[src/rtl/react_pkg.sv]
// Shared state encoding and constants for the reaction-time trial sequencer.
package react_pkg;

  typedef enum logic [1:0] {
    IDLE = 2'd0,
    WAIT = 2'd1,
    LIT  = 2'd2
  } state_t;

  localparam logic [15:0] LFSR_SEED = 16'hACE1;
  localparam int          TIME_W    = 14;
  localparam logic [TIME_W-1:0] NO_RESULT = 14'h3FFF;

endpackage

[src/rtl/react_tick.sv]
// Free-running prescaler producing a one-cycle tick every TICK_DIV clocks.
// Latency: tick is combinational from the counter, high on the wrap cycle.
// Backpressure: none, the tick is never stalled.
module react_tick #(
  parameter int TICK_DIV = 50000
) (
  input  logic clk,
  input  logic rst,
  output logic tick
);

  localparam int CW = (TICK_DIV > 1) ? $clog2(TICK_DIV) : 1;

  logic [CW-1:0] cnt;

  assign tick = (cnt == CW'(TICK_DIV - 1));

  always_ff @(posedge clk or posedge rst) begin
    if (rst) begin
      cnt <= '0;
    end else if (tick) begin
      cnt <= '0;
    end else begin
      cnt <= cnt + CW'(1);
    end
  end

endmodule

[src/rtl/react_ctrl.sv]
// Reaction-time trial sequencer: random pre-light delay, ms reaction timing, best time.
// Latency: button edges act 3 clk after the pin rises; all outputs registered.
// Backpressure: none; start presses outside IDLE are dropped.
module react_ctrl
  import react_pkg::*;
#(
  parameter int TICK_DIV     = 50000,
  parameter int MIN_DELAY_MS = 1000,
  parameter int RAND_BITS    = 11,
  parameter int TIMEOUT_MS   = 9999
) (
  input  logic              clk,
  input  logic              rst,
  input  logic              start_btn,
  input  logic              react_btn,
  output logic              led,
  output logic              busy,
  output logic [TIME_W-1:0] time_ms,
  output logic              result_valid,
  output logic              false_start,
  output logic              timeout,
  output logic [TIME_W-1:0] best_ms
);

  if ((MIN_DELAY_MS + (1 << RAND_BITS) - 1 > 16383) || (TIMEOUT_MS >= 16383) ||
      (MIN_DELAY_MS < 1)) begin : g_bad_params
    $error("react_ctrl: delay or timeout parameters do not fit the 14-bit counters");
  end

  logic tick;

  react_tick #(.TICK_DIV(TICK_DIV)) u_tick (
    .clk  (clk),
    .rst  (rst),
    .tick (tick)
  );

  logic [1:0] start_sync;
  logic [1:0] react_sync;
  logic       start_q;
  logic       react_q;
  logic       start_edge;
  logic       react_edge;

  always_ff @(posedge clk or posedge rst) begin
    if (rst) begin
      start_sync <= '0;
      react_sync <= '0;
      start_q    <= 1'b0;
      react_q    <= 1'b0;
    end else begin
      start_sync <= {start_sync[0], start_btn};
      react_sync <= {react_sync[0], react_btn};
      start_q    <= start_sync[1];
      react_q    <= react_sync[1];
    end
  end

  assign start_edge = start_sync[1] & ~start_q;
  assign react_edge = react_sync[1] & ~react_q;

  // Maximal-length polynomial x^16+x^14+x^13+x^11: a nonzero seed never reaches 0.
  logic [15:0] lfsr;

  always_ff @(posedge clk or posedge rst) begin
    if (rst) begin
      lfsr <= LFSR_SEED;
    end else begin
      lfsr <= {lfsr[14:0], lfsr[15] ^ lfsr[13] ^ lfsr[12] ^ lfsr[10]};
    end
  end

  state_t            state;
  logic [TIME_W-1:0] dly;
  logic [TIME_W-1:0] rt;

  always_ff @(posedge clk or posedge rst) begin
    if (rst) begin
      state        <= IDLE;
      dly          <= '0;
      rt           <= '0;
      led          <= 1'b0;
      busy         <= 1'b0;
      time_ms      <= '0;
      result_valid <= 1'b0;
      false_start  <= 1'b0;
      timeout      <= 1'b0;
      best_ms      <= NO_RESULT;
    end else begin
      result_valid <= 1'b0;
      false_start  <= 1'b0;
      timeout      <= 1'b0;
      case (state)
        IDLE: begin
          if (start_edge) begin
            dly   <= TIME_W'(MIN_DELAY_MS) + TIME_W'(lfsr[RAND_BITS-1:0]);
            state <= WAIT;
            busy  <= 1'b1;
          end
        end
        WAIT: begin
          // A press beats delay expiry in the same cycle: still a false start.
          if (react_edge) begin
            state       <= IDLE;
            busy        <= 1'b0;
            false_start <= 1'b1;
          end else if (tick) begin
            dly <= dly - TIME_W'(1);
            if (dly == TIME_W'(1)) begin
              state <= LIT;
              rt    <= '0;
              led   <= 1'b1;
            end
          end
        end
        LIT: begin
          if (react_edge) begin
            time_ms      <= rt;
            result_valid <= 1'b1;
            if (rt < best_ms) begin
              best_ms <= rt;
            end
            state <= IDLE;
            led   <= 1'b0;
            busy  <= 1'b0;
          end else if (tick) begin
            if (rt == TIME_W'(TIMEOUT_MS - 1)) begin
              timeout <= 1'b1;
              state   <= IDLE;
              led     <= 1'b0;
              busy    <= 1'b0;
            end else begin
              rt <= rt + TIME_W'(1);
            end
          end
        end
        default: begin
          state <= IDLE;
          led   <= 1'b0;
          busy  <= 1'b0;
        end
      endcase
    end
  end

endmodule

[config.mk]
export PLATFORM = asap7
export DESIGN_NAME = react_ctrl
export DESIGN_NICKNAME = d
export VERILOG_FILES = /design/src/rtl/react_pkg.sv /design/src/rtl/react_tick.sv /design/src/rtl/react_ctrl.sv
export SDC_FILE = /design/constraint.sdc
export NUM_CORES = 1
export LEC_CHECK = 0
export BUFFER_PORTS_ARGS = -buffer_cell BUFx2_ASAP7_75t_R
export CELL_PAD_IN_SITES_DETAIL_PLACEMENT = 1
export CELL_PAD_IN_SITES_GLOBAL_PLACEMENT = 1
export CORE_UTILIZATION = 54
export CORNER = WC
export CTS_CLUSTER_DIAMETER = 20
export DETAILED_ROUTE_END_ITERATION = 7
export PLACE_DENSITY_LB_ADDON = 0.15
export SLEW_MARGIN = 25
export SYNTH_ARGS = -nofsm -noshare
export SYNTH_HDL_FRONTEND = slang
export SYNTH_SLANG_ARGS = --single-unit
[constraint.sdc]
# times in ps, capacitances in fF
create_clock -name clk -period 1170 [get_ports clk]
set_clock_uncertainty 10 [all_clocks]
set_input_delay 0 -clock clk [delete_from_list [all_inputs] [get_ports clk]]
set_output_delay 0 -clock clk [all_outputs]
set_load 1 [all_outputs]
After elaboration in Yosys (flattened, before gate mapping). Index checks and enable logic that the tools add are counted.

$add $sub $neg: 4. Magnitude comparators: 1. Eq/ne operators: 17. Muxes and demuxes: 37. Bitwise operators: 8. Reductions and logical operators: 10.

Operators by type and width (count): $mux 14 (9); $pmux 14 s2 (2); $add 16x1->16 const B (1); $eq 16x16->1 const B (1); $mux 16 (1); $ne 2x2->1 const B (8); $mux 1 (15); $add 14x1->14 const B (1); $eq 14x1->1 const B (1); $eq 14x14->1 const B (1); $lt 14x14->1 (1); $mux 2 (7); $sub 14x1->14 const B (1); $add 10x11->12 const A (1); $ne 3x3->1 const B (4); $reduce_and 4->1 (2); $reduce_and 7->1 (1); $pmux 1 s3 (2); $pmux 2 s3 (1); $reduce_and 6->1 (1); $reduce_and 5->1 (1); $reduce_bool 2->1 (2); $not 1->1 (3); $reduce_and 3->1 (1); other kinds (6) (9).

Flip-flop bits (word level): 101. Bits of input ports: 4. Output and inout port bits: 33.

Depth between registers and ports, before layout.
Depth in word-level cells: 5. Gate-level depth with buffers: 10. Mapped depth without buffers: 7.

Modules after synthesis. A second synthesis with hierarchy kept.

Cells, all modules: 518. Area total of the unflattened synthesis: 76.997 µm².

By module, submodules not included: react_ctrl (times used 1, cells each 448, area each 65.537 µm²); react_tick (times used 1, cells each 70, area each 11.460 µm²).

Worst setup path after synthesis. OpenSTA, ideal clock, no wires.

Kind: flip-flop to flip-flop. From: register u_tick.cnt[0]. To: register rt[1]. Setup time: 10.9 ps. Data arrival time: 581.5 ps. Required time: 1149.1 ps. Slack: 567.6 ps. Stages on the path, launching flop included: 11. Cell sequence: DFFASRHQNx1 OR4x2 OR4x1 OR5x1 BUFx6f AO21x1 AO21x2 BUFx6f AO21x1 AO32x1 BUFx3.

Word-level cells in the longest chain between the ends: 3.

RTL lines: from (decl) (RTL line react_tick.sv:14) `logic [CW-1:0] cnt;`; from (signal assigned) (RTL line react_tick.sv:24) `cnt <= cnt + CW'(1);`; $eq 16x16->1 * (RTL line react_tick.sv:16) `assign tick = (cnt == CW'(TICK_DIV - 1));`; $ne 2x2->1 (no source line); $reduce_and 7->1 (no source line) *; to (signal assigned) (RTL line react_ctrl.sv:133) `rt <= rt + TIME_W'(1);`; to (decl) (RTL line react_ctrl.sv:75) `logic [TIME_W-1:0] rt;`.

Mark *: on every way between the ends. The rest lies on a longest branch, timed or not. A chain may end at the register's enable or synchronous reset.

Worst setup path after layout.
From: register state[1]. To: register best_ms[13].

Word-level cells in the longest chain between the ends: 2.

RTL lines: from (decl) (RTL line react_ctrl.sv:73) `state_t state;`; from (signal assigned) (RTL line react_ctrl.sv:79) `state <= IDLE;`; from (signal assigned) (RTL line react_ctrl.sv:97) `state <= WAIT;`; from (signal assigned) (RTL line react_ctrl.sv:104) `state <= IDLE;`; $eq 2x2->1 (RTL line react_ctrl.sv:93) `case (state)`; $reduce_and 3->1 (no source line); to (signal assigned) (RTL line react_ctrl.sv:121) `best_ms <= rt;`; to (decl) (RTL line react_ctrl.sv:22) `output logic [TIME_W-1:0] best_ms`.

Every way passes these cells.

==> results.sh <==
export IMPL_fmax_ghz=1.33
export IMPL_io_pins=37
export IMPL_post_dp_hpwl_um=1040
export IMPL_netlist_instances=508
export IMPL_dieArea_um2=190
export IMPL_numClockSinks=101
export IMPL_holdCritPathClass="in -> reg"
export IMPL_max_cap_viol_count=0
export IMPL_busiest_layer="M2"
export IMPL_grt_util_m4_pct=2.49
export IMPL_vias_per_cell=6.84
export IMPL_grt_pass1_wl_um=2340
export IMPL_chipHeight_um=13.8
export IMPL_path_cells="INVx1, NAND2x1, NOR2x1, OA211x2, OA211x2, NAND2x1, OA21x2"
export IMPL_synth_compound_area_share_pct=19.6
export IMPL_holdWs_ps=17.8
export IMPL_synth_simple_area_share_pct=16.1
export IMPL_die_w_um=13.8
export IMPL_clk_latency_ps=100
export IMPL_min_from="react_btn"
export IMPL_max_slew_worst_pin_slew_ps=200
export IMPL_hold_path_depth=6
export IMPL_start_util_pct=55.1
export IMPL_startpoint="state[1]$_DFFE_PP0P_"
export IMPL_crit_arrival_ps=817
export IMPL_peakVddDrop_mv=0.887
export IMPL_gp_congestion=0.540
export IMPL_crit_fanout=17
export IMPL_yosys_warnings=1
export IMPL_antennaDiodeCount=0
export IMPL_netlist_area_um2=75.0
export IMPL_vias=5066
export IMPL_grt_usage_pct=9.40
export IMPL_r2r_cells=7
export IMPL_postRouteAntennaNets=0
export IMPL_cts_tree="built"
export IMPL_placementRows=43
export IMPL_drv_slew=0
export IMPL_drt_iter0_drc=140
export IMPL_clk_pin_slew_ps=47
export IMPL_grt_overflow=0
export IMPL_post_route_cells_drive_above_1_share_pct=26.6
export IMPL_p_leak_nw=911
export IMPL_gr_usage_m3_pct=20.0
export IMPL_tns_ps=0
export IMPL_min_period_ps=754
export IMPL_power_density_mw_per_mm2=1510
export IMPL_yosys_area_share_xor_xnor_pct=4.92
export IMPL_worst_slack_ps=416
export IMPL_cts_buffer_depth=2
export IMPL_ys_ff_latch=101
export IMPL_post_place_ws_ps=426
export IMPL_grt_max_degree=64
export IMPL_dp_cells=710
export IMPL_ys_seq_area_share_pct=51.0
export IMPL_end_kind="register"
export IMPL_synth_distinct_cells=38
export IMPL_synth_fa_ha_area_share_pct=0.350
export IMPL_timing_rr_start="state[1]$_DFFE_PP0P_"
export IMPL_rsz0062_at_grt="false"
export IMPL_path_class="reg -> reg"
export IMPL_cp_required_ps=1233
export IMPL_status="finished clean"
export IMPL_first_pass_iters=4
export IMPL_grt_m2_usage_pct=21.3
export IMPL_drcViolationCount=0
export IMPL_fin_crit_sh_pct=64.5
export IMPL_syn2layout_area_growth_pct=14.7
export IMPL_hold_violations=0
export IMPL_setup_viol=0
export IMPL_wl_per_cell_um=1.93
export IMPL_cts_root_buffer="BUFx4"
export IMPL_wl_um=1430
export IMPL_relSlewSlack_pct=37.6
export IMPL_numCtsBuffers=9
export IMPL_max_stage_delay_ps=131
export IMPL_syn_area_per_cell_um2=0.148
export IMPL_cpMaxStageDelayCell="DFFASRHQNx1"
export IMPL_synth_comb_area_leader="compound AO/OA/AOI/OAI gates"
export IMPL_final_cells=741
export IMPL_worstSetupStartpointType="register"
export IMPL_cts_htree_levels=3
export IMPL_nets=654
export IMPL_core_area_um2=136
export IMPL_grt_pass1_vias=4765
export IMPL_io_buffers=36
## report_power, final
| part | switching [W] | total, W | internal [W] |
|---|---|---|---|
| registers | 0.00000532 | 0.0000611 | 0.0000556 |
| clock network | 0.0000293 | 0.0000434 | 0.0000141 |
| logic | 0.0000135 | 0.0000252 | 0.0000109 |
## cell usage in the layout (no fill, tap or decap), types with 2 or more instances in the layout
cell	synthesis	layout
OR2x2	4	4
BUFx2	17	52
OA211x2	8	8
OR3x1	29	29
AND2x2	13	13
AND4x1	5	5
INVx4	0	3
XOR2x2	10	10
AOI22x1	2	2
OA21x2	38	38
DFFASRHQNx1	101	101
OR4x1	6	6
MAJx2	2	2
BUFx6f	4	2
OR2x4	2	2
AND3x1	23	23
BUFx4	0	9
INVx5	0	2
AOI21x1	11	11
AO22x1	3	3
AO21x1	50	50
TIEHIx1	1	101
OR5x1	3	3
OA222x2	2	2
NOR2x1	18	18
NAND2x1	19	19
AND5x1	3	3
INVx1	84	83
OR4x2	4	4
OAI21x1	15	15
AO32x1	7	7
XNOR2x2	13	13
## synthesized netlist by cell type (all sizes together)
cell	number	share of area (%)
OA222	2	0.47
AO221	1	0.19
OR2	6	0.78
AND5	3	0.47
AO22	3	0.52
AOI22	2	0.39
XNOR2	13	2.8
OR5	4	0.64
AO32	7	1.1
TIEHI	1	0.058
OAI21	15	2.3
MAJ	2	0.35
DFFASRHQN	101	51
AO33	1	0.19
OR3	29	3.4
OA211	8	1.2
NAND2	19	2.2
AO21	51	6.0
INV	85	5.0
AND3	23	2.7
NOR2	18	2.1
XOR2	10	2.1
OA21	38	5.2
AOI221	1	0.27
OR4	10	1.4
AND4	5	0.68
BUF	25	3.0
AND2	14	1.7
AOI21	11	1.7
## stage by stage
stage          power (W)  utilization (%)  cell area [µm²]
2_1_floorplan  0.0000830                -             79.4
3_3_place_gp   0.0000855             60.7             82.6
3_5_place_dp   0.0000868             60.9             82.8
4_1_cts         0.000130             63.2             86.0
5_1_grt         0.000134             63.2             86.0
6_report        0.000130             63.2             86.0
## path summary, 6_finish.rpt
kind / slack [ps] / end
max in group asynchronous: 974 / lfsr[15]$_DFF_PP1_
max: 416 / best_ms[13]$_DFFE_PP1P_
max reg2reg: 416 / best_ms[13]$_DFFE_PP1P_
min: 18 / react_sync[0]$_DFF_PP0_
min in group asynchronous: 26 / u_tick.cnt[9]$_DFF_PP0_
min reg2reg: 57 / react_sync[1]$_DFF_PP0_
## critical path, delay by kind of cell, from the launching register on
kind	cells	cell delay [ps]
AND/OR/NAND/NOR	3	302
flip-flops	1	131
buffers and inverters	1	34
AO/OA/AOI/OAI	3	246
## layer usage
metal | wire length [µm] | share of wire (%) | vias to the layer above
M1 | - | - | 1884
M4 | 100 | 7.0 | 23
M2 | 544 | 38 | 2918
M6 | 0 | 0 | 0
M3 | 766 | 54 | 241
M7 | 0 | 0 | -
M5 | 19 | 1.3 | 0
## state kept, by name, summed over array words and instances, names as in the netlist
register / flops
react_q: 1
timeout: 1
start_sync: 2
result_valid: 1
dly: 14
led: 1
start_q: 1
react_sync: 2
time_ms: 14
state: 2
u_tick.cnt: 16
best_ms: 14
rt: 14
false_start: 1
busy: 1
lfsr: 16
## cell type report
cell class	count	area [µm²]
clock inverter	7	1.12
clock buffer	9	0.919
multi-input combinational	296	30.7
timing repair buffer	56	4.32
inverter	85	3.78
fill	1018	50.0
tie	101	4.42
sequential	101	38.3
tap	86	2.51
## cell families after synthesis
group | after synthesis
AO/OA/AOI/OAI | 140
XOR/XNOR | 23
adder cells (fa/ha/maj) | 2
buffers and inverters | 110
flip-flops | 101
other | 1
AND/OR/NAND/NOR | 131
## repair_timing
action / in CTS / in global routing
hold buffers: 14 / 1
setup buffers: 0 / 0
hold endpoints to repair: 40 / 2
setup endpoints to repair: 0 / 0
(Power assumes the default switching activity.)
